This run uses the ASAP7 PDK with modified .lib files. The gates' delay, capacitance and power values were changed, so the results differ from those of the original ASAP7. The other PDK files (.lef, .gds, wire RC) are unchanged.

==> src/rtl/spdif_bmc_decoder.sv <==
// S/PDIF biphase-mark receiver front end: line sync, interval classing,
// preamble detection and 32-slot subframe decode with lock tracking.
module spdif_bmc_decoder #(
    parameter int UI_CLKS  = 8,
    parameter int CNT_W    = 8,
    parameter int LOCK_CNT = 2
) (
    input  logic        clk_i,
    input  logic        rst_n_i,
    input  logic        spdif_i,
    output logic [23:0] sample_o,
    output logic        ch_o,
    output logic        block_start_o,
    output logic [2:0]  vuc_o,
    output logic        parity_err_o,
    output logic        valid_o,
    output logic        lock_o
);
    localparam int LCW = $clog2(LOCK_CNT + 1);
    localparam logic [CNT_W-1:0] T1   = CNT_W'(UI_CLKS / 2);
    localparam logic [CNT_W-1:0] T2   = CNT_W'(3 * UI_CLKS / 2);
    localparam logic [CNT_W-1:0] T3   = CNT_W'(5 * UI_CLKS / 2);
    localparam logic [CNT_W-1:0] T4   = CNT_W'(7 * UI_CLKS / 2);
    localparam logic [CNT_W-1:0] CMAX = {CNT_W{1'b1}};
    localparam logic [LCW-1:0]   LMAX = LCW'(LOCK_CNT);

    typedef enum logic [1:0] {HUNT, PRE, DATA} state_t;
    typedef enum logic [2:0] {C_NONE, C_GLT, C_S, C_L, C_X, C_TMO} cls_t;

    logic             s1_q, s2_q, s3_q;
    logic             edge_w;
    logic [CNT_W-1:0] cnt_q, cnt_d;
    cls_t             cls;

    state_t           state_q, state_d;
    logic [1:0]       pidx_q, pidx_d;
    cls_t             c1_q, c1_d, c2_q, c2_d;
    logic             chn_q, chn_d, blkn_q, blkn_d;
    logic             half_q, half_d;
    logic [4:0]       slot_q, slot_d;
    logic [27:0]      data_q, data_d, nd;
    logic [23:0]      sample_q, sample_d;
    logic             ch_q, ch_d, blk_q, blk_d;
    logic [2:0]       vuc_q, vuc_d;
    logic             perr_q, perr_d;
    logic             valid_q, valid_d;
    logic             lock_q, lock_d;
    logic [LCW-1:0]   lcnt_q, lcnt_d, lnext;
    logic             shift_en, bit_v, err;

    assign edge_w = s2_q ^ s3_q;

    always_comb begin
        cnt_d = cnt_q;
        if (edge_w) begin
            cnt_d = CNT_W'(1);
        end else if (cnt_q != CMAX) begin
            cnt_d = cnt_q + CNT_W'(1);
        end
    end

    // Timeout also fires once, without an edge, as the counter passes T4
    always_comb begin
        cls = C_NONE;
        if (edge_w) begin
            if (cnt_q < T1)      cls = C_GLT;
            else if (cnt_q < T2) cls = C_S;
            else if (cnt_q < T3) cls = C_L;
            else if (cnt_q < T4) cls = C_X;
            else                 cls = C_TMO;
        end else if (cnt_q == T4) begin
            cls = C_TMO;
        end
    end

    assign lnext = (lcnt_q == LMAX) ? lcnt_q : lcnt_q + LCW'(1);

    always_comb begin
        state_d  = state_q;
        pidx_d   = pidx_q;
        c1_d     = c1_q;
        c2_d     = c2_q;
        chn_d    = chn_q;
        blkn_d   = blkn_q;
        half_d   = half_q;
        slot_d   = slot_q;
        data_d   = data_q;
        sample_d = sample_q;
        ch_d     = ch_q;
        blk_d    = blk_q;
        vuc_d    = vuc_q;
        perr_d   = perr_q;
        valid_d  = 1'b0;
        lock_d   = lock_q;
        lcnt_d   = lcnt_q;
        shift_en = 1'b0;
        bit_v    = 1'b0;
        err      = 1'b0;
        nd       = {1'b0, data_q[27:1]};

        unique case (state_q)
            HUNT: begin
                if (cls == C_X) begin
                    state_d = PRE;
                    pidx_d  = 2'd1;
                end
            end
            PRE: begin
                if (cls == C_GLT || cls == C_TMO) begin
                    err = 1'b1;
                end else if (cls != C_NONE) begin
                    unique case (pidx_q)
                        2'd0: begin
                            if (cls == C_X) pidx_d = 2'd1;
                            else            err = 1'b1;
                        end
                        2'd1: begin
                            c1_d   = cls;
                            pidx_d = 2'd2;
                        end
                        2'd2: begin
                            c2_d   = cls;
                            pidx_d = 2'd3;
                        end
                        2'd3: begin
                            state_d = DATA;
                            slot_d  = 5'd4;
                            half_d  = 1'b0;
                            if (c1_q == C_S && c2_q == C_S && cls == C_X) begin
                                chn_d  = 1'b0;
                                blkn_d = 1'b1;
                            end else if (c1_q == C_X && c2_q == C_S && cls == C_S) begin
                                chn_d  = 1'b0;
                                blkn_d = 1'b0;
                            end else if (c1_q == C_L && c2_q == C_S && cls == C_L) begin
                                chn_d  = 1'b1;
                                blkn_d = 1'b0;
                            end else begin
                                err = 1'b1;
                            end
                        end
                    endcase
                end
            end
            DATA: begin
                if (cls != C_NONE) begin
                    case (cls)
                        C_S: begin
                            if (!half_q) begin
                                half_d = 1'b1;
                            end else begin
                                shift_en = 1'b1;
                                bit_v    = 1'b1;
                            end
                        end
                        C_L: begin
                            if (!half_q) shift_en = 1'b1;
                            else         err = 1'b1;
                        end
                        default: err = 1'b1;
                    endcase
                end
            end
            default: state_d = HUNT;
        endcase

        nd = {bit_v, data_q[27:1]};
        if (shift_en) begin
            data_d = nd;
            half_d = 1'b0;
            slot_d = slot_q + 5'd1;
            if (slot_q == 5'd31) begin
                state_d  = PRE;
                pidx_d   = 2'd0;
                valid_d  = 1'b1;
                sample_d = nd[23:0];
                vuc_d    = {nd[24], nd[25], nd[26]};
                perr_d   = ^nd;
                ch_d     = chn_q;
                blk_d    = blkn_q;
                lcnt_d   = lnext;
                lock_d   = (lnext == LMAX);
            end
        end

        if (cls == C_TMO) err = 1'b1;
        if (err) begin
            state_d = HUNT;
            valid_d = 1'b0;
            lock_d  = 1'b0;
            lcnt_d  = '0;
        end
    end

    always_ff @(posedge clk_i or negedge rst_n_i) begin
        if (!rst_n_i) begin
            s1_q     <= 1'b0;
            s2_q     <= 1'b0;
            s3_q     <= 1'b0;
            cnt_q    <= '0;
            state_q  <= HUNT;
            pidx_q   <= 2'd0;
            c1_q     <= C_NONE;
            c2_q     <= C_NONE;
            chn_q    <= 1'b0;
            blkn_q   <= 1'b0;
            half_q   <= 1'b0;
            slot_q   <= 5'd0;
            data_q   <= '0;
            sample_q <= '0;
            ch_q     <= 1'b0;
            blk_q    <= 1'b0;
            vuc_q    <= 3'd0;
            perr_q   <= 1'b0;
            valid_q  <= 1'b0;
            lock_q   <= 1'b0;
            lcnt_q   <= '0;
        end else begin
            s1_q     <= spdif_i;
            s2_q     <= s1_q;
            s3_q     <= s2_q;
            cnt_q    <= cnt_d;
            state_q  <= state_d;
            pidx_q   <= pidx_d;
            c1_q     <= c1_d;
            c2_q     <= c2_d;
            chn_q    <= chn_d;
            blkn_q   <= blkn_d;
            half_q   <= half_d;
            slot_q   <= slot_d;
            data_q   <= data_d;
            sample_q <= sample_d;
            ch_q     <= ch_d;
            blk_q    <= blk_d;
            vuc_q    <= vuc_d;
            perr_q   <= perr_d;
            valid_q  <= valid_d;
            lock_q   <= lock_d;
            lcnt_q   <= lcnt_d;
        end
    end

    assign sample_o      = sample_q;
    assign ch_o          = ch_q;
    assign block_start_o = blk_q;
    assign vuc_o         = vuc_q;
    assign parity_err_o  = perr_q;
    assign valid_o       = valid_q;
    assign lock_o        = lock_q;
endmodule
==> config.mk <==
export PLATFORM = asap7
export DESIGN_NAME = spdif_bmc_decoder
export DESIGN_NICKNAME = d
export VERILOG_FILES = /design/src/rtl/spdif_bmc_decoder.sv
export SDC_FILE = /design/constraint.sdc
export NUM_CORES = 1
export LEC_CHECK = 0
export ABC_AREA = 1
export BUFFER_PORTS_ARGS = -buffer_cell BUFx4_ASAP7_75t_R
export CAP_MARGIN = 30
export CORE_MARGIN = 1.2
export CORE_UTILIZATION = 30
export CORNER = WC
export CTS_CLUSTER_DIAMETER = 8
export DETAILED_ROUTE_END_ITERATION = 10
export GPL_TIMING_DRIVEN = 0
export SYNTH_ARGS = -nofsm -noshare
export SYNTH_HDL_FRONTEND = slang
export SYNTH_SLANG_ARGS = --single-unit
export WC_NLDM_LIB_FILES = /design/modified/asap7sc7p5t_AO_RVT_SS_nldm_211120.lib /design/modified/asap7sc7p5t_INVBUF_RVT_SS_nldm_220122.lib /design/modified/asap7sc7p5t_OA_RVT_SS_nldm_211120.lib /design/modified/asap7sc7p5t_SIMPLE_RVT_SS_nldm_211120.lib /design/modified/asap7sc7p5t_SEQ_RVT_SS_nldm_220123.lib
==> constraint.sdc <==
# times in ps, capacitances in fF
create_clock -name clk_i -period 637 [get_ports clk_i]
set_clock_uncertainty 15 [all_clocks]
set_input_delay 63.7 -clock clk_i [delete_from_list [all_inputs] [get_ports clk_i]]
set_output_delay 63.7 -clock clk_i [all_outputs]
set_load 2 [all_outputs]
==> asap7_excerpts/config.mk <==
# From asap7/config.mk (excerpt)
# The design's config.mk overrides what is set with ?=.
export DONT_USE_CELLS          = *x1p*_ASAP7* *xp*_ASAP7*
export DONT_USE_CELLS          += SDF* ICG*
export IO_PLACER_H             ?= M4
export IO_PLACER_V             ?= M5
export PLACE_DENSITY ?= 0.60
export MIN_ROUTING_LAYER       ?= M2
export MIN_CLK_ROUTING_LAYER   ?= M4
export MAX_ROUTING_LAYER       ?= M7
==> asap7_excerpts/tech.lef <==
# From asap7/lef/asap7_tech_1x_201209.lef (excerpt)
LAYER M2
  TYPE ROUTING ;
  DIRECTION HORIZONTAL ;
  WIDTH 0.018 ;
  PITCH 0.045 0.036 ;
END M2
LAYER M3
  TYPE ROUTING ;
  DIRECTION VERTICAL ;
  PITCH 0.036 ;
  WIDTH 0.018 ;
END M3
LAYER M4
  TYPE ROUTING ;
  DIRECTION HORIZONTAL ;
  PITCH 0.048 ;
  WIDTH 0.024 ;
END M4
LAYER M5
  TYPE ROUTING ;
  DIRECTION VERTICAL ;
  PITCH 0.048 ;
  WIDTH 0.024 ;
END M5
LAYER M6
  TYPE ROUTING ;
  DIRECTION HORIZONTAL ;
  PITCH 0.064 ;
  WIDTH 0.032 ;
END M6
LAYER M7
  TYPE ROUTING ;
  DIRECTION VERTICAL ;
  PITCH 0.064 ;
  WIDTH 0.032 ;
  TYPE ROUTING ;
  DIRECTION VERTICAL ;
END M7
# From asap7/lef/asap7sc7p5t_28_R_1x_220121a.lef (excerpt)
SITE asap7sc7p5t
  CLASS CORE ;
  SIZE 0.054 BY 0.270 ;
END asap7sc7p5t
==> asap7_excerpts/setRC.tcl <==
# From asap7/setRC.tcl (excerpt)
# Resistance in kohm and capacitance in fF, per um of wire. Final timing uses extracted values instead.
set_layer_rc -layer M2 -resistance 4.62311E-02 -capacitance 1.84542E-01
set_layer_rc -layer M3 -resistance 3.63251E-02 -capacitance 1.53955E-01
set_layer_rc -layer M4 -resistance 2.03083E-02 -capacitance 1.89434E-01
set_layer_rc -layer M5 -resistance 1.93005E-02 -capacitance 1.71593E-01
set_layer_rc -layer M6 -resistance 1.18619E-02 -capacitance 1.76146E-01
set_layer_rc -layer M7 -resistance 1.25311E-02 -capacitance 1.47030E-01
set_wire_rc -signal -resistance 3.23151E-02 -capacitance 1.73323E-01
set_wire_rc -clock -resistance 5.13971E-02 -capacitance 1.44549E-01
==> asap7_excerpts/modified/cells.lib <==
/* Modified .lib (not the original ASAP7 values) */
/* Excerpt of the modified library that the flow read. It holds, for a selection of cell families,
   the type with the most instances after synthesis of run 1. It also covers part of the worst setup
   path after layout of run 1. Some of that path's arcs have their delay table, with only the index
   points near the path's slews and loads. Of an arc's conditions, only those that set its delay on
   the path are kept. Further tables are examples, with their first few index points only. All files
   have the units and conditions of the first. Other cells, attributes and tables are omitted. */
/* /design/modified/asap7sc7p5t_AO_RVT_SS_nldm_211120.lib (modified) */
library (asap7sc7p5t_AO_RVT_SS_nldm_211120) {
  delay_model : table_lookup;
  capacitive_load_unit (1,ff);
  leakage_power_unit : "1pW";
  time_unit : "1ps";
  voltage_unit : "1V";
  nom_voltage : 0.63;
  lu_table_template (delay_template_7x7_x1) {
    variable_1 : input_net_transition;
    variable_2 : total_output_net_capacitance;
  }
  power_lut_template (power_template_7x7_x1) {
    variable_1 : input_transition_time;
    variable_2 : total_output_net_capacitance;
  }
  cell (AO21x1_ASAP7_75t_R) {
    area : 0.08748;
    leakage_power () {
      value : 3239.01;
    }
    pin (Y) {
      direction : output;
      function : "(A1 * A2) + (B)";
      max_capacitance : 46.08;
      internal_power () {
        related_pin : "B";
        when : "(!A1 * !A2)";
        rise_power (power_template_7x7_x1) {
          index_1 ("5, 10");
          index_2 ("0.72, 1.44, 2.88");
          values ( \
            "0.0957782, 0.0989202, 0.101321", \
            "0.0930038, 0.0962674, 0.0988955" \
          );
        }
      }
    }
    pin (A1) {
      direction : input;
      capacitance : 0.509361;
    }
    pin (A2) {
      direction : input;
      capacitance : 0.522969;
    }
    pin (B) {
      direction : input;
      capacitance : 0.52385;
    }
  }
  cell (AO21x2_ASAP7_75t_R) {
    area : 0.10206;
    pin (Y) {
      direction : output;
      function : "(A1 * A2) + (B)";
      max_capacitance : 92.16;
      timing () {
        related_pin : "B";
        timing_sense : positive_unate;
        timing_type : combinational;
        when : "(!A1 * A2)";
        cell_rise (delay_template_7x7_x1) {
          index_1 ("10, 20");
          index_2 ("1.44, 2.88");
          values ( \
            "33.1882, 40.2803", \
            "38.1938, 45.3224" \
          );
        }
      }
    }
    pin (A1) {
      direction : input;
      capacitance : 0.509803;
    }
    pin (A2) {
      direction : input;
      capacitance : 0.524389;
    }
    pin (B) {
      direction : input;
      capacitance : 0.524985;
    }
  }
}
/* /design/modified/asap7sc7p5t_INVBUF_RVT_SS_nldm_220122.lib (modified) */
library (asap7sc7p5t_INVBUF_RVT_SS_nldm_211120) {
  lu_table_template (delay_template_7x7_x1) {
    variable_1 : input_net_transition;
    variable_2 : total_output_net_capacitance;
  }
  cell (BUFx12f_ASAP7_75t_R) {
    area : 0.26244;
    pin (Y) {
      direction : output;
      function : "A";
      max_capacitance : 368.64;
      timing () {
        related_pin : "A";
        timing_sense : positive_unate;
        timing_type : combinational;
        cell_rise (delay_template_7x7_x1) {
          index_1 ("20, 40, 80");
          index_2 ("5.76, 11.52");
          values ( \
            "43.9209, 50.4167", \
            "54.697, 61.2528", \
            "69.9076, 76.6586" \
          );
        }
      }
    }
    pin (A) {
      direction : input;
      capacitance : 1.54481;
    }
  }
  cell (BUFx2_ASAP7_75t_R) {
    area : 0.0729;
    leakage_power () {
      value : 2772.27;
    }
    pin (Y) {
      direction : output;
      function : "A";
      max_capacitance : 92.16;
    }
    pin (A) {
      direction : input;
      capacitance : 0.359615;
    }
  }
  cell (INVx1_ASAP7_75t_R) {
    area : 0.04374;
    leakage_power () {
      value : 1732.54;
    }
    pin (Y) {
      direction : output;
      function : "!A";
      max_capacitance : 46.08;
    }
    pin (A) {
      direction : input;
      capacitance : 0.561403;
    }
  }
  cell (INVx2_ASAP7_75t_R) {
    area : 0.05832;
    pin (Y) {
      direction : output;
      function : "!A";
      max_capacitance : 92.16;
      timing () {
        related_pin : "A";
        timing_sense : negative_unate;
        timing_type : combinational;
        cell_fall (delay_template_7x7_x1) {
          index_1 ("40, 80, 160");
          index_2 ("1.44, 2.88");
          values ( \
            "20.6756, 27.6274", \
            "27.9106, 37.7894", \
            "37.5596, 51.1685" \
          );
        }
      }
    }
    pin (A) {
      direction : input;
      capacitance : 1.07608;
    }
  }
}
/* /design/modified/asap7sc7p5t_OA_RVT_SS_nldm_211120.lib (modified) */
library (asap7sc7p5t_OA_RVT_SS_nldm_211120) {
  lu_table_template (delay_template_7x7_x1) {
    variable_1 : input_net_transition;
    variable_2 : total_output_net_capacitance;
  }
  cell (OAI21x1_ASAP7_75t_R) {
    area : 0.11664;
    leakage_power () {
      value : 2825.63;
    }
    pin (Y) {
      direction : output;
      function : "(!A1 * !A2) + (!B)";
      max_capacitance : 46.08;
      timing () {
        related_pin : "A1";
        timing_sense : negative_unate;
        timing_type : combinational;
        cell_rise (delay_template_7x7_x1) {
          index_1 ("5, 10");
          index_2 ("0.72, 1.44, 2.88");
          values ( \
            "17.3789, 22.7565, 33.3467", \
            "19.0013, 24.3534, 35.0197" \
          );
        }
      }
    }
    pin (A1) {
      direction : input;
      capacitance : 1.07965;
    }
    pin (A2) {
      direction : input;
      capacitance : 0.918085;
    }
    pin (B) {
      direction : input;
      capacitance : 1.22594;
    }
  }
}
/* /design/modified/asap7sc7p5t_SIMPLE_RVT_SS_nldm_211120.lib (modified) */
library (asap7sc7p5t_SIMPLE_RVT_SS_nldm_211120) {
  lu_table_template (delay_template_7x7_x1) {
    variable_1 : input_net_transition;
    variable_2 : total_output_net_capacitance;
  }
  power_lut_template (power_template_7x7_x1) {
    variable_1 : input_transition_time;
    variable_2 : total_output_net_capacitance;
  }
  cell (AND2x2_ASAP7_75t_R) {
    area : 0.08748;
    leakage_power () {
      value : 3116.67;
    }
    pin (Y) {
      direction : output;
      function : "(A * B)";
      max_capacitance : 92.16;
    }
    pin (A) {
      direction : input;
      capacitance : 0.308772;
    }
    pin (B) {
      direction : input;
      capacitance : 0.338368;
    }
  }
  cell (AND2x4_ASAP7_75t_R) {
    area : 0.1458;
    pin (Y) {
      direction : output;
      function : "(A * B)";
      max_capacitance : 184.32;
      timing () {
        related_pin : "B";
        timing_sense : positive_unate;
        timing_type : combinational;
        cell_rise (delay_template_7x7_x1) {
          index_1 ("20, 40");
          index_2 ("2.88, 5.76, 11.52");
          values ( \
            "43.1225, 50.7435, 64.3023", \
            "51.5012, 59.1074, 72.6526" \
          );
        }
      }
    }
    pin (A) {
      direction : input;
      capacitance : 0.657441;
    }
    pin (B) {
      direction : input;
      capacitance : 0.631262;
    }
  }
  cell (NAND2x1_ASAP7_75t_R) {
    area : 0.08748;
    leakage_power () {
      value : 1397.26;
    }
    pin (Y) {
      direction : output;
      function : "(!A) + (!B)";
      max_capacitance : 46.08;
      internal_power () {
        related_pin : "B";
        rise_power (power_template_7x7_x1) {
          index_1 ("5, 10");
          index_2 ("0.72, 1.44, 2.88");
          values ( \
            "0.212123, 0.218757, 0.223584", \
            "0.203411, 0.211718, 0.217472" \
          );
        }
      }
    }
    pin (A) {
      direction : input;
      capacitance : 0.693674;
    }
    pin (B) {
      direction : input;
      capacitance : 0.693333;
    }
  }
  cell (NAND2x2_ASAP7_75t_R) {
    area : 0.1458;
    pin (Y) {
      direction : output;
      function : "(!A) + (!B)";
      max_capacitance : 92.16;
      timing () {
        related_pin : "A";
        timing_sense : negative_unate;
        timing_type : combinational;
        cell_rise (delay_template_7x7_x1) {
          index_1 ("20, 40, 80");
          index_2 ("1.44, 2.88, 5.76, 11.52");
          values ( \
            "23.3824, 28.9343, 39.8312, 61.5346", \
            "31.2164, 37.6181, 48.7621, 70.353", \
            "41.9407, 50.755, 65.111, 87.5623" \
          );
        }
      }
    }
    pin (A) {
      direction : input;
      capacitance : 1.34342;
    }
    pin (B) {
      direction : input;
      capacitance : 1.43321;
    }
  }
  cell (NOR2x1_ASAP7_75t_R) {
    area : 0.08748;
    leakage_power () {
      value : 2853.84;
    }
    pin (Y) {
      direction : output;
      function : "(!A * !B)";
      max_capacitance : 46.08;
      timing () {
        related_pin : "B";
        timing_sense : negative_unate;
        timing_type : combinational;
        cell_fall (delay_template_7x7_x1) {
          index_1 ("40, 80, 160");
          index_2 ("0.72, 1.44");
          values ( \
            "32.9563, 41.2827", \
            "44.6302, 56.3531", \
            "61.5019, 77.4922" \
          );
        }
      }
    }
    pin (A) {
      direction : input;
      capacitance : 0.667546;
    }
    pin (B) {
      direction : input;
      capacitance : 0.678514;
    }
  }
  cell (OR3x1_ASAP7_75t_R) {
    area : 0.08748;
    leakage_power () {
      value : 3148.56;
    }
    pin (Y) {
      direction : output;
      function : "(A) + (B) + (C)";
      max_capacitance : 46.08;
      timing () {
        related_pin : "A";
        timing_sense : positive_unate;
        timing_type : combinational;
        cell_rise (delay_template_7x7_x1) {
          index_1 ("5, 10");
          index_2 ("0.72, 1.44");
          values ( \
            "31.9563, 40.052", \
            "34.8534, 42.9889" \
          );
        }
      }
    }
    pin (A) {
      direction : input;
      capacitance : 0.450327;
    }
    pin (B) {
      direction : input;
      capacitance : 0.41894;
    }
    pin (C) {
      direction : input;
      capacitance : 0.419368;
    }
  }
  cell (TIEHIx1_ASAP7_75t_R) {
    area : 0.04374;
    leakage_power () {
      value : 2.04262;
    }
    pin (H) {
      direction : output;
      function : "1";
    }
  }
  cell (XOR2x2_ASAP7_75t_R) {
    area : 0.16038;
    leakage_power () {
      value : 4114.41;
    }
    pin (Y) {
      direction : output;
      function : "(A * !B) + (!A * B)";
      max_capacitance : 92.16;
      timing () {
        related_pin : "A";
        timing_sense : positive_unate;
        timing_type : combinational;
        when : "!B";
        cell_rise (delay_template_7x7_x1) {
          index_1 ("5, 10, 20");
          index_2 ("1.44, 2.88, 5.76");
          values ( \
            "60.5816, 71.7792, 91.0726", \
            "63.2529, 74.4266, 93.7063", \
            "67.8546, 79.0279, 98.2765" \
          );
        }
      }
    }
    pin (A) {
      direction : input;
      capacitance : 0.79642;
    }
    pin (B) {
      direction : input;
      capacitance : 0.847087;
    }
  }
}
/* /design/modified/asap7sc7p5t_SEQ_RVT_SS_nldm_220123.lib (modified) */
library (asap7sc7p5t_SEQ_RVT_SS_nldm_220123) {
  lu_table_template (delay_template_7x7) {
    variable_1 : input_net_transition;
    variable_2 : total_output_net_capacitance;
  }
  power_lut_template (passive_power_template_7x1) {
    variable_1 : input_transition_time;
  }
  cell (DFFASRHQNx1_ASAP7_75t_R) {
    area : 0.37908;
    leakage_power () {
      value : 5766.32;
    }
    pin (QN) {
      direction : output;
      function : "IQN";
      max_capacitance : 46.08;
      timing () {
        related_pin : "CLK";
        timing_sense : non_unate;
        timing_type : rising_edge;
        cell_rise (delay_template_7x7) {
          index_1 ("40, 80");
          index_2 ("1.44, 2.88, 5.76");
          values ( \
            "97.9675, 111.714, 134.483", \
            "109.085, 122.835, 145.603" \
          );
        }
      }
    }
    pin (CLK) {
      direction : input;
      capacitance : 0.321147;
      internal_power () {
        when : "(!D * !RESETN * !SETN * !QN)";
        rise_power (passive_power_template_7x1) {
          index_1 ("5, 10");
          values ( \
            "0.256844, 0.254942" \
          );
        }
      }
    }
    pin (D) {
      direction : input;
      capacitance : 0.39058;
    }
    pin (RESETN) {
      direction : input;
      capacitance : 0.520979;
    }
    pin (SETN) {
      direction : input;
      capacitance : 0.759543;
    }
    ff (IQN,IQNN) {
      clear : "!SETN";
      clocked_on : "CLK";
      next_state : "!D";
      preset : "!RESETN";
    }
  }
}
# results with the modified .lib
# Word-level counts from Yosys, hierarchy flattened
# Cells that the tools add are included.
# W data, S select, Z words.
[op_classes]
eq_ne = 25
addsub = 3
muxes = 70
reduce_logical = 26
order_cmp = 4
bitwise_logic = 2
[op_table]
columns = ["operator", "count"]
rows = [
  ["$mux W1", 34],
  ["$mux W2", 16],
  ["$reduce_xor A28 Y1", 1],
  ["$mux W5", 5],
  ["$lt A8 B5 Y1 const B", 2],
  ["$mux W8", 2],
  ["$eq A3 B2 Y1 const B", 5],
  ["$mux W3", 5],
  ["$ne A3 B3 Y1 const B", 5],
  ["$pmux W2 S3", 2],
  ["$reduce_and A4 Y1", 3],
  ["$reduce_bool A2 Y1", 6],
  ["$eq A2 B2 Y1 const B", 5],
  ["$pmux W1 S2", 5],
  ["$eq A3 B3 Y1 const B", 3],
  ["$reduce_bool A3 Y1", 3],
  ["$add A8 B1 Y8 const B", 1],
  ["$eq A8 B5 Y1 const B", 1],
  ["$lt A8 B3 Y1 const B", 1],
  ["$lt A8 B4 Y1 const B", 1],
  ["$ne A8 B8 Y1 const B", 1],
  ["$logic_and A1 B1 Y1", 6],
  ["$reduce_and A6 Y1", 1],
  ["$add A5 B1 Y5 const B", 1],
  ["12 further kinds", 15],
]
[word_totals]
wordCells = 151
input_bits = 3
reg_bits = 91
out_inout_bits = 32

# Longest topological paths before layout
# Gate-level depths: netlist of run 1.
[logic_depth]
depth_word = 18
depth_mapped = 16
mapped_depth_nobuf = 16

# Worst setup path before layout of run 1
# Ideal clock, no wire load.
[synth_path]
kind = "reg-to-reg"
from = "register cnt_q[5]"
to = "register slot_q[4]"
period_less_slack_ps = 693.6
t_arrival_ps = 643.3
t_required_ps = 586.7
stages_incl_launch_ff = 15
setup_ps = 35.3
slack_ps = -56.6
cell_sequence = "DFFASRHQNx1 -> BUFx6f -> NAND3x2 -> INVx2 -> NAND3x2 -> INVx2 -> NAND2x2 -> NOR2x1 -> NAND3x1 -> NAND2x2 -> NAND2x2 -> BUFx12f -> BUFx12f -> AND3x1 -> BUFx3"
[synth_between]
elab_chain_cells = 12
[synth_rtl]
columns = ["item", "line_no", "rtl"]
rows = [
  ["start: declaration", "32", "logic [CNT_W-1:0] cnt_q, cnt_d;"],
  ["start signal: assignment", "222", "cnt_q <= cnt_d;"],
  ["$lt A8 B5 Y1", "69", "else if (cnt_q < T4) cls = C_X;"],
  ["$mux W1", "69", ""],
  ["$mux W3", "68", "else if (cnt_q < T3) cls = C_L;"],
  ["$mux W3", "67", "else if (cnt_q < T2) cls = C_S;"],
  ["$mux W3", "66", "if (cnt_q < T1) cls = C_GLT;"],
  ["$mux W3 *", "65", "if (edge_w) begin"],
  ["$eq A3 B2 Y1", "147", "case (cls)"],
  ["$pmux W1 S2", "147", ""],
  ["$mux W1", "146", "if (cls != C_NONE) begin"],
  ["$mux W1", "101", "unique case (state_q)"],
  ["$ne A2 B2 Y1 (no source line) or $reduce_bool A2 Y1 (tied branches)", "--", ""],
  ["$reduce_and A4 Y1 (no source line)", "--", ""],
  ["end signal: assignment", "230", "slot_q <= slot_d;"],
  ["end: declaration", "40", "logic [4:0] slot_q, slot_d;"],
]
# Mark *: on every way between the ends. The rest lies on a longest branch, timed or not.
# A chain may end at the register's enable or synchronous reset.

# Worst setup path after layout of run 1
[layout_path]
from = "register s3_q"
to = "register sample_q[21], in the netlist sample_o[21]"
[layout_between]
elab_chain_cells = 7
[layout_rtl]
columns = ["item", "line_no", "rtl"]
rows = [
  ["start: declaration", "30", "logic s1_q, s2_q, s3_q;"],
  ["start signal: assignment", "221", "s3_q <= s2_q;"],
  ["$xor A1 B1 Y1 *", "51", "assign edge_w = s2_q ^ s3_q;"],
  ["$mux W3 *", "65", ""],
  ["$eq A3 B2 Y1", "147", ""],
  ["$pmux W1 S2", "147", ""],
  ["$mux W1 *", "146", ""],
  ["$mux W1 *", "101", ""],
  ["$reduce_and A2 Y1 (no source line) *", "--", ""],
  ["end signal: assignment", "232", "sample_q <= sample_d;"],
  ["end: declaration", "42", "logic [23:0] sample_q, sample_d;"],
]
# Marks and branches as above.

# Cells and area after synthesis of run 1, for the excerpt's cell types
[synth_cells_by_type]
columns = ["lib_cell", "count", "area_um2"]
rows = [
  ["INVx1", 115, 5.030],
  ["DFFASRHQNx1", 89, 33.738],
  ["NAND2x1", 71, 6.211],
  ["AO21x1", 69, 6.036],
  ["AND2x2", 62, 5.424],
  ["NOR2x1", 19, 1.662],
  ["OAI21x1", 17, 1.983],
  ["XOR2x2", 13, 2.085],
  ["BUFx2", 12, 0.875],
  ["NAND2x2", 7, 1.021],
  ["INVx2", 7, 0.408],
  ["OR3x1", 5, 0.437],
  ["BUFx12f", 3, 0.787],
  ["AO21x2", 3, 0.306],
  ["TIEHIx1", 1, 0.044],
  ["other types (14)", 61, 8.427],
  ["all cells", 554, 74.475],
]

# Slew, load and delay along the final worst setup path of run 1
# Extracted parasitics: loads include the wires, and delays are computed at the effective capacitance, not at the whole load.
[layout_path_start]
kind = "reg-to-reg"
launch_clk_at_ps = 157.4
[layout_path_arcs]
columns = ["lib_cell", "pins", "edges", "wire_delay_in_ps", "input_slew_ps", "load_cap_fF", "cell_delay_ps", "t_out_ps"]
rows = [
  ["DFFASRHQNx1", "CLK -> QN", "rise -> rise", 0.0, 54.9, 1.98, 107.2, 264.6],
  ["INVx1", "A -> Y", "rise -> fall", 0.1, 50.8, 0.78, 24.3, 289.1],
  ["NAND2x1", "A -> Y", "fall -> rise", 0.1, 24.6, 1.55, 31.9, 321.0],
  ["NAND2x2", "B -> Y", "rise -> fall", 0.1, 44.0, 7.81, 41.6, 362.7],
  ["NAND3x2", "C -> Y", "fall -> rise", 1.7, 56.1, 1.92, 46.6, 411.0],
  ["INVx2", "A -> Y", "rise -> fall", 0.1, 48.0, 1.36, 21.7, 432.8],
  ["NAND2x2", "A -> Y", "fall -> rise", 0.1, 21.9, 4.59, 36.1, 469.0],
  ["NOR2x1", "B -> Y", "rise -> fall", 0.5, 51.1, 0.89, 38.4, 507.9],
  ["NAND3x1", "B -> Y", "fall -> rise", 0.0, 43.2, 2.25, 48.0, 555.9],
  ["NAND2x2", "A -> Y", "rise -> fall", 0.3, 72.5, 4.48, 37.0, 593.2],
  ["NAND2x2", "B -> Y", "fall -> rise", 0.5, 41.0, 2.64, 33.3, 627.0],
  ["BUFx12f", "A -> Y", "rise -> rise", 0.3, 36.7, 9.52, 56.6, 683.9],
  ["BUFx12f", "A -> Y", "rise -> rise", 1.9, 33.2, 4.22, 49.0, 734.8],
  ["AND2x4", "B -> Y", "rise -> rise", 1.3, 21.4, 0.68, 37.9, 773.9],
  ["AO21x2", "B -> Y", "rise -> rise", 0.1, 14.8, 0.59, 31.4, 805.4],
]
[layout_capture]
t_arrival_ps = 805.4
t_required_ps = 754.7
slack_ps = -50.7

# results with the modified .lib
==> run_results.csv, run 1 <==
group,metric,value,unit
die,die_height,18.2,um
grt,grt_use_total,0.0485,
detailed_routing,routed_wl,1230,um
die,io_pins,35,
die,die_area,330,sq um
pwr,ir_drop,1.17,mV
worst_hold_path,hold_path.class,"in -> async",
sta,fin_ws,-50.7,ps
sta,finalCritPeriodShare,1.08,
grt,grt_max_degree,37,
pwr,p_leak,2.06,uW
detailed_routing,ant_nets,0,
synth,syn_inst,554,
worst_setup_path,crit_fanout,6,
synth,synth_top_area_cell,"DFFASRHQNx1",
grt,grt_pass1_wl,2070,um
synth,synth_top_area_share,0.453,
die,start_util,0.309,
final_layout,drive_gt1_frac,0.322,
synth,synth_seq_cells,89,
detailed_routing,num_vias,4623,
synth,synth.distinct_cells,29,
place,gp_congestion,0.528,
worst_setup_path,reg2reg_depth,14,
clock_network,cts.path.max_buffers,2,
final_layout,syn_to_final_growth,26.2,%
outcome,status,"finished with violations",
die,die_x,18.2,um
clock_network,htreeDepth,3,
synth,synth-warning-count,1,
final_layout,antenna_cells_inserted,0,
clock_network,clk_pin_slew,61,ps
sta,rsz0062_at_grt,"true",
grt,overflow,0,
pwr,power.density,2740,nW/um^2
sta,tightest_slew,116,ps
worst_setup_path,worstSetupPathType,"reg -> reg",
place,hpwl,905,um
worst_setup_path,worst_setup_path_start_kind,"flip-flop",
grt,grt_pass1_vias,4474,
clock_network,cts_made_buffers,9,
die,design.core.area,241,sq um
detailed_routing,avgRoutedWirePerCell,1.48,um
clock_network,cts.sinks,89,
synth,ys_top_cells_by_area,"DFFASRHQNx1 (45%), NAND2x1 (8.3%), AO21x1 (8.1%)",
final_layout,finalNonFillerCells,834,
detailed_routing,drt_iter0_drc,51,
synth,synth.avg_cell_area,0.134,sq um
clock_network,root_buffer,"BUFx4",
sta,maxSlewHeadroom,0.638,
final_layout,design_area,94.0,sq um
synth,syn_area,74.5,sq um
place,numPlacedInstances,793,
worst_setup_path,critical_path_required,755,ps
place,post-place-ws,-100,ps
job,max-cap-violations,0,
clock_network,cts_tree,"done",
sta,hold_viol_final,0,
sta,fin_crit,688,ps
place,io_buffer_count,34,
detailed_routing,drc_errors,0,
worst_setup_path,cp.arrival,805,ps
final_layout,nets,719,
sta,timing.fmax,1.45,GHz
place,dpl_cell_area,86.4,sq um
worst_setup_path,worstSetupEndpointType,"flip-flop",
outcome,violations,"negative setup slack",
clock_network,clock_latency,160,ps
pwr,power,257,uW
sta,drv_slew,0,
sta,setup_violations,68,
detailed_routing,drt_pass1_iterations,2,
synth,ys_seq_area_frac,0.453,
die,placementRows,57,
detailed_routing,viasPerCell,5.54,
metal layers:
| layer | GRT usage | vias to the layer above | wire (um) |
|---|---|---|---|
| M6 | 0 | 0 | 0 |
| M7 | 0 | - | 0 |
| M3 | 0.104 | 118 | 645 |
| M2 | 0.105 | 2584 | 501 |
| M5 | 0.00892 | 0 | 19 |
| M1 | - | 1893 | - |
| M4 | 0.0177 | 28 | 68 |
critical path, cell delays in order (launching register included):
cell and delay [ps]:
DFFASRHQNx1 107, INVx1 24, NAND2x1 32, NAND2x2 42, NAND3x2 47, INVx2 22, NAND2x2 36, NOR2x1 38
NAND3x1 48, NAND2x2 37, NAND2x2 33, BUFx12f 57, BUFx12f 49, AND2x4 38, AO21x2 31
logic make-up after synthesis:
group           synth area share
other cells             0.000587
flops                      0.453
buf+inv                    0.106
xor+xnor                  0.0474
compound gates             0.133
simple gates               0.259
power breakdown:
group | internal, uW | switching [uW]
Clock | 28.3 | 36.9
Combinational | 38.7 | 36.1
Sequential | 110 | 5.34
cell usage after synthesis:
cell type / count
OR3x1: 5
NAND3x1: 17
BUFx12f: 3
TIEHIx1: 1
AO22x1: 1
OAI21x1: 17
DFFASRHQNx1: 89
XOR2x2: 13
INVx1: 115
AND3x1: 7
AND2x2: 62
AOI21x1: 3
AOI22x1: 2
NOR2x1: 19
NOR2x2: 3
OA21x2: 8
INVx3: 1
XNOR2x2: 9
BUFx3: 2
NAND3x2: 2
AO21x2: 3
BUFx2: 12
BUFx6f: 4
INVx2: 7
AND4x1: 1
NAND2x2: 7
AO21x1: 69
OR4x1: 1
NAND2x1: 71
stage by stage:
step,util,TNS (ps),hold slack (ps)
6_report,0.390,-2171,21.6
3_5_place_dp,0.358,-4555,57.5
5_1_grt,0.390,-4577,12.5
4_1_cts,0.382,-3055,4.80
2_1_floorplan,-,-603,19.9
3_3_place_gp,0.355,-4297,58.8
sequential cells by signal (all words and copies together) (netlist names), 2 cells and up:
| register | cells |
|---|---|
| sample_o | 24 |
| data_q | 27 |
| slot_q | 5 |
| cnt_q | 8 |
| c1_q | 3 |
| vuc_o | 3 |
| c2_q | 3 |
| state_q | 2 |
| pidx_q | 2 |
placed cells by master (no fill, tap or decap), drive strengths merged:
cell type and n:
DFFASRHQN 89, BUF 94, AND2 62, OR4 1
AND3 7, NAND2 78, NOR2 22, INV 128
OAI21 17, TIEHI 89, AND4 1, XOR2 13
OA21 8, AOI21 3, AO21 72, XNOR2 9
NAND3 19, AO22 1, OR3 5, AOI22 2
final cells by class:
type / instances / area [sq um]
tie cells: 89 / 3.89
well taps: 114 / 3.32
clock inverters: 5 / 0.408
plain buffers: 17 / 2.70
clock buffers: 10 / 1.04
repair buffers: 67 / 8.84
fillers: 1173 / 147
inverters: 123 / 5.66
multi-input cells: 320 / 34.4
flip-flops and latches: 89 / 33.7
path summary, 6_finish.rpt:
path | startpoint | end | slack [ps]
max | s3_q | sample_o[21] | -51
min | rst_n_i | sample_o[1] | 22
max reg2reg | s3_q | sample_o[21] | -51
min reg2reg | s1_q | s2_q | 56
max in group asynchronous | rst_n_i | cnt_q[2] | 384
min in group clk_i | s1_q | s2_q | 56
what timing repair did:
item	CTS	global route
hold buffers	4	1
gates resized for setup	45	16
endpoints found under the hold margin	35	1
setup endpoints to repair	78	79
pin swaps	14	20
cloned	4	0
setup buffers	15	6
Power figures use the tool's default switching activity.
==> inputs of run 2 (changes only) <==
--- a/config.mk
+++ b/config.mk
@@ -14,6 +14,8 @@
 export CTS_CLUSTER_DIAMETER = 8
 export DETAILED_ROUTE_END_ITERATION = 10
 export GPL_TIMING_DRIVEN = 0
+export PLACE_DENSITY = 0.6
+export SLEW_MARGIN = 20
 export SYNTH_ARGS = -nofsm -noshare
 export SYNTH_HDL_FRONTEND = slang
 export SYNTH_SLANG_ARGS = --single-unit
# results with the modified .lib
==> run 2 against run 1 <==
  * The run still ends with negative setup slack unresolved
  * Critical path type unchanged
  * Critical path depth stayed put
  * Largest power group unchanged
  * Routed wire length is 1.9% higher
  * Critical endpoint is now sample_o[22]
  * Worst setup slack worse by 2.2 ps
  * Die area stayed put
==> run_results.csv, run 2 (synthesis gave the netlist of run 1 again) <==
group,metric,value,unit
die,die_height,18.2,um
sta,setup_violations,71,
pwr,p_leak,2.13,uW
clock_network,clock_latency,160,ps
detailed_routing,routed_wl,1260,um
place,dpl_cell_area,86.2,sq um
sta,hold_viol_final,0,
detailed_routing,drt_pass1_iterations,3,
worst_setup_path,critical_path_required,778,ps
final_layout,antenna_cells_inserted,0,
final_layout,largest_reg_flops,27,
detailed_routing,ant_nets,0,
clock_network,cts.sinks,89,
pwr,power.density,2710,nW/um^2
final_layout,utilization,0.394,
worst_setup_path,worst_setup_path_start_kind,"flip-flop",
sta,fin_crit,690,ps
detailed_routing,drt-m2-wl,510,um
grt,grt_max_degree,46,
sta,fin_ws,-53.0,ps
detailed_routing,avgRoutedWirePerCell,1.51,um
detailed_routing,dr_wl_m3,669,um
worst_setup_path,cp.arrival,831,ps
sta,finalSetupTns,-2108,ps
die,start_util,0.309,
sta,drv_slew,0,
worst_setup_path,worstPathCellList,"INVx1 > NAND2x1 > NAND2x2 > NAND3x2 > INVx2 > NAND2x2 > NOR2x1 > NAND3x1 > NAND2x2 > NAND2x2 > BUFx12f > INVx4 > BUFx12f > AO21x2",
job,max-cap-violations,0,
die,die_x,18.2,um
detailed_routing,dr_wl_m4,64,um
grt,overflow,0,
worst_setup_path,slowest_delay,107,ps
final_layout,syn_to_final_growth,27.5,%
grt,grt_use_total,0.0486,
clock_network,htreeDepth,3,
place,post-place-ws,-99.4,ps
final_layout,regMostFlops,"data_q",
worst_setup_path,crit_family,"simple AND/OR/NAND/NOR gates",
outcome,status,"finished with violations",
worst_setup_path,crit_fanout,7,
place,io_buffer_count,34,
worst_setup_path,slowest_stage,"DFFASRHQNx1",
grt,grt_pass1_wl,2070,um
outcome,violations,"negative setup slack",
place,hpwl,893,um
worst_setup_path,cp.buffers_inverters,5,
die,placementRows,57,
clock_network,cts_made_buffers,9,
final_layout,nets,720,
sta,tightest_slew,114,ps
detailed_routing,viasPerCell,5.60,
grt,grt_pass1_vias,4468,
detailed_routing,drc_errors,0,
worst_setup_path,worstSetupEndpointType,"flip-flop",
sta,timing.fmax,1.45,GHz
sta,whs,28.6,ps
clock_network,root_buffer,"BUFx4",
detailed_routing,drt_iter0_drc,59,
clock_network,cts.path.max_buffers,2,
clock_network,clk_pin_slew,60,ps
die,io_pins,35,
clock_network,cts_tree,"done",
sta,finalCritPeriodShare,1.08,
die,design.core.area,241,sq um
worst_setup_path,crit_top_cell,"NAND2x2",
final_layout,drive_gt1_frac,0.320,
final_layout,final_common_cell,"INVx1",
final_layout,design_area,94.9,sq um
sta,maxSlewHeadroom,0.644,
detailed_routing,num_vias,4680,
sta,rsz0062_at_grt,"true",
final_layout,layout_common_cells,"INVx1 (109), DFFASRHQNx1 (89), TIEHIx1 (89), AO21x1 (69), NAND2x1 (65)",
die,die_area,330,sq um
worst_setup_path,worstSetupPathType,"reg -> reg",
place,gp_congestion,0.528,
worst_hold_path,hold_path.class,"in -> async",
pwr,ir_drop,1.13,mV
==> run 2: cell count changes in the layout (fill, tap and decap cells not counted), moves of 2 or more <==
cell and delta:
BUFx2 -2, NAND2x2 -2, BUFx12f +5, NAND2x1 +2
INVx6 +2
==> run 2: cell type report <==
class                           count  area, sq um
Clock inverter                      5        0.408
Buffer                             17         3.31
Tie cell                           89         3.89
Timing Repair Buffer               68         9.19
Tap cell                          114         3.32
Inverter                          123         5.70
Multi-Input combinational cell    320         34.4
Fill cell                        1198          146
Clock buffer                       10         1.04
Sequential cell                    89         33.7
==> run 2: repair_timing <==
item                       4_1_cts  5_1_grt
setup buffers                   15        7
hold endpoints to repair        45        1
cloned                           4        1
hold buffers                     4        1
gates resized for setup         43       35
pin swaps                       19       15
setup endpoints to repair       78       79
==> run 2: worst min-delay path, stage by stage <==
cell and delay, ps:
BUFx2 32, BUFx8 51, BUFx2 48, BUFx16f 65
==> run 2: worst paths after layout <==
check / start / to / slack, ps / cells past startpoint
setup / recovery: s3_q / sample_o[22] / -53 / 14
max in group asynchronous: rst_n_i / cnt_q[2] / 427 / 5
min in group clk_i: s1_q / s2_q / 56 / 1
hold reg to reg: s1_q / s2_q / 56 / 1
setup reg to reg: s3_q / sample_o[22] / -53 / 14
hold / removal: rst_n_i / sample_o[1] / 29 / 4
==> run 2: report_power, final <==
group,switching (uW),total (uW),leakage [uW],internal [uW]
Combinational,36.2,77.2,1.85,39.1
Sequential,5.43,115,0.241,110
Clock,36.4,64.7,0.0402,28.2
==> run 2: stage by stage <==
| step | std cells | power (uW) |
|---|---|---|
| 6_report | 835 | 257 |
| 5_1_grt | 835 | 269 |
| 4_1_cts | 826 | 256 |
| 3_5_place_dp | 792 | 188 |
| 3_3_place_gp | 790 | 186 |
| 2_1_floorplan | 642 | 178 |
==> run 2: per-layer routing <==
layer | share of wire | up-vias | global-route usage
M4 | 0.051 | 28 | 0.0173
M7 | 0 | - | 0
M5 | 0.011 | 0 | 0.00842
M1 | - | 1895 | -
M6 | 0 | 0 | 0
M2 | 0.41 | 2630 | 0.106
M3 | 0.53 | 127 | 0.104
==> inputs of run 3 (changes only) <==
--- a/config.mk
+++ b/config.mk
@@ -14,7 +14,8 @@
 export CTS_CLUSTER_DIAMETER = 8
 export DETAILED_ROUTE_END_ITERATION = 10
 export GPL_TIMING_DRIVEN = 0
-export PLACE_DENSITY = 0.6
+export PLACE_DENSITY = 0.58
+export RECOVER_POWER = 50
 export SLEW_MARGIN = 20
 export SYNTH_ARGS = -nofsm -noshare
 export SYNTH_HDL_FRONTEND = slang
==> constraint.sdc (replaced) <==
# times in ps, capacitances in fF
create_clock -name clk_i -period 860 [get_ports clk_i]
set_clock_uncertainty 15 [all_clocks]
set_input_delay 86 -clock clk_i [delete_from_list [all_inputs] [get_ports clk_i]]
set_output_delay 86 -clock clk_i [all_outputs]
set_load 2 [all_outputs]
# results with the modified .lib
==> run 3 against run 2 <==
  * The run ends with max-slew violations unresolved
  * Sequential share of layout area increased by 3.3 points
  * Clock power decreased by 28%
  * Power decreased by 29%
  * Critical path type unchanged
==> run_results.csv, run 3 (synthesis gave the netlist of run 1 again) <==
group,metric,value,unit
sta,maxSlewHeadroom,-0.0655,
outcome,status,"finished with violations",
sta,drv_slew,77,
sta,whs,33.5,ps
clock_network,root_buffer,"BUFx4",
sta,hold_viol_final,0,
die,design.core.area,241,sq um
sta,tightest_slew,341,ps
clock_network,cts.path.max_buffers,2,
pwr,p_leak,1.71,uW
final_layout,regMostFlops,"data_q",
final_layout,syn_to_final_growth,16.8,%
grt,grt_max_degree,39,
grt,grt_use_total,0.0458,
worst_setup_path,reg2reg_setup_slack,115,ps
detailed_routing,avgRoutedWirePerCell,1.46,um
worst_setup_path,critical_path_required,978,ps
worst_setup_path,worst_setup_path_start_kind,"flip-flop",
sta,rsz0062_at_grt,"false",
detailed_routing,viasPerCell,5.49,
die,die_area,330,sq um
worst_setup_path,crit_top_cell,"NAND2x2",
detailed_routing,routed_wl,1180,um
detailed_routing,num_vias,4457,
final_layout,nets,697,
sta,fin_crit,745,ps
die,die_x,18.2,um
die,die_height,18.2,um
sta,finalCritPeriodShare,0.867,
clock_network,cts_tree,"done",
sta,timing.fmax,1.34,GHz
die,io_pins,35,
final_layout,nFillCells,1233,
detailed_routing,drt_pass1_iterations,4,
final_layout,antenna_cells_inserted,0,
pwr,power,183,uW
worst_setup_path,crit_fanout,10,
place,gp_congestion,0.521,
worst_setup_path,worstSetupPathType,"reg -> reg",
grt,grt_pass1_vias,4182,
detailed_routing,drt_iter0_drc,69,
place,post-place-ws,119,ps
worst_setup_path,worstPathCellList,"BUFx6f > NAND3x2 > INVx2 > NAND3x2 > INVx2 > NAND2x2 > NOR2x1 > NAND3x1 > NAND2x2 > NAND2x2 > BUFx12f > BUFx12f > AND3x1 > BUFx3",
final_layout,seq_area,33.7,sq um
clock_network,cts.sinks,89,
final_layout,largest_reg_flops,27,
worst_setup_path,cp.arrival,863,ps
worst_setup_path,worstSetupEndpointType,"flip-flop",
grt,overflow,0,
sta,fin_ws,115,ps
worst_setup_path,slowest_delay,100,ps
worst_setup_path,slowest_stage,"DFFASRHQNx1",
final_layout,drive_gt1_frac,0.274,
final_layout,utilization,0.361,
worst_hold_path,hold_path.class,"in -> reg",
outcome,violations,"max-slew violations",
place,io_buffer_count,34,
final_layout,multi_input_area,32.8,sq um
place,hpwl,898,um
pwr,ir_drop,0.698,mV
sta,finalSetupTns,0,ps
pwr,power.density,2100,nW/um^2
detailed_routing,drc_errors,0,
die,placementRows,57,
grt,grt_pass1_wl,1940,um
detailed_routing,ant_nets,0,
clock_network,clk_pin_slew,56,ps
clock_network,clock_latency,159,ps
sta,setup_violations,0,
clock_network,cts_made_buffers,9,
die,start_util,0.309,
job,max-cap-violations,0,
clock_network,htreeDepth,3,
final_layout,final_common_cell,"INVx1",
final_layout,layout_common_cells,"INVx1 (116), DFFASRHQNx1 (89), TIEHIx1 (89), NAND2x1 (71), AO21x1 (69)",
-- run 3: changes by cell type in the layout (fill, tap and decap cells not counted), moves of 7 or more --
cell	previous run	this run
BUFx6f	23	4
AND2x2	45	62
AND2x4	17	0
BUFx12f	16	3
BUFx2	8	19
INVx1	109	116
-- run 3: power breakdown --
part	total (uW)	switching, uW	internal, uW
sequential	85.2	3.61	81.3
combinational	50.5	25.4	23.7
clock	46.8	27.5	19.3
total	183	56.5	124
-- run 3: what timing repair did --
| action | in CTS | in global routing |
|---|---|---|
| setup buffers | 0 | 0 |
| endpoints found under the hold margin | 90 | 14 |
| gates resized for setup | 0 | 0 |
| hold buffers | 4 | 1 |
-- run 3: worst paths after layout --
check | start | to | cells after the start
setup / recovery | cnt_q[5] | slot_q[4] | 14
hold / removal | spdif_i | s1_q | 3
setup reg to reg | cnt_q[5] | slot_q[4] | 14
hold reg to reg | s1_q | s2_q | 1
max in group asynchronous | rst_n_i | cnt_q[1] | 4
min in group asynchronous | rst_n_i | sample_o[0] | 4
-- run 3: metrics by stage --
| step | instance area [sq um] | std cells |
|---|---|---|
| 3_3_place_gp | 85.1 | 790 |
| 6_report | 87.0 | 812 |
| 2_1_floorplan | 78.3 | 642 |
| 3_5_place_dp | 85.8 | 792 |
| 5_1_grt | 87.0 | 812 |
| 4_1_cts | 87.5 | 811 |
-- run 3: final cells by class --
class / instances / share of cell area
buffer: 21 / 0.0278
clock buffer: 9 / 0.0106
clock inverter: 6 / 0.00520
inverter: 123 / 0.0632
multi-input combinational: 320 / 0.377
sequential: 89 / 0.388
tap: 114 / 0.0382
tie: 89 / 0.0448
timing repair buffer: 41 / 0.0458
-- run 3: worst max-delay path, delay by kind of cell (launching register included) --
family / cells / cell delay, ps
AND/OR/NAND/NOR: 8 / 330
buffers and inverters: 6 / 271
flip-flops: 1 / 100
-- run 3: routing by layer --
layer | GRT usage | vias to the layer above | share of wire | routed length, um
M3 | 0.100 | 117 | 0.52 | 616
M6 | 0 | 0 | 0 | 0
M7 | 0 | - | 0 | 0
M5 | 0.00830 | 0 | 0.013 | 15
M4 | 0.0173 | 24 | 0.060 | 71
M2 | 0.0964 | 2467 | 0.41 | 480
M1 | - | 1849 | - | -
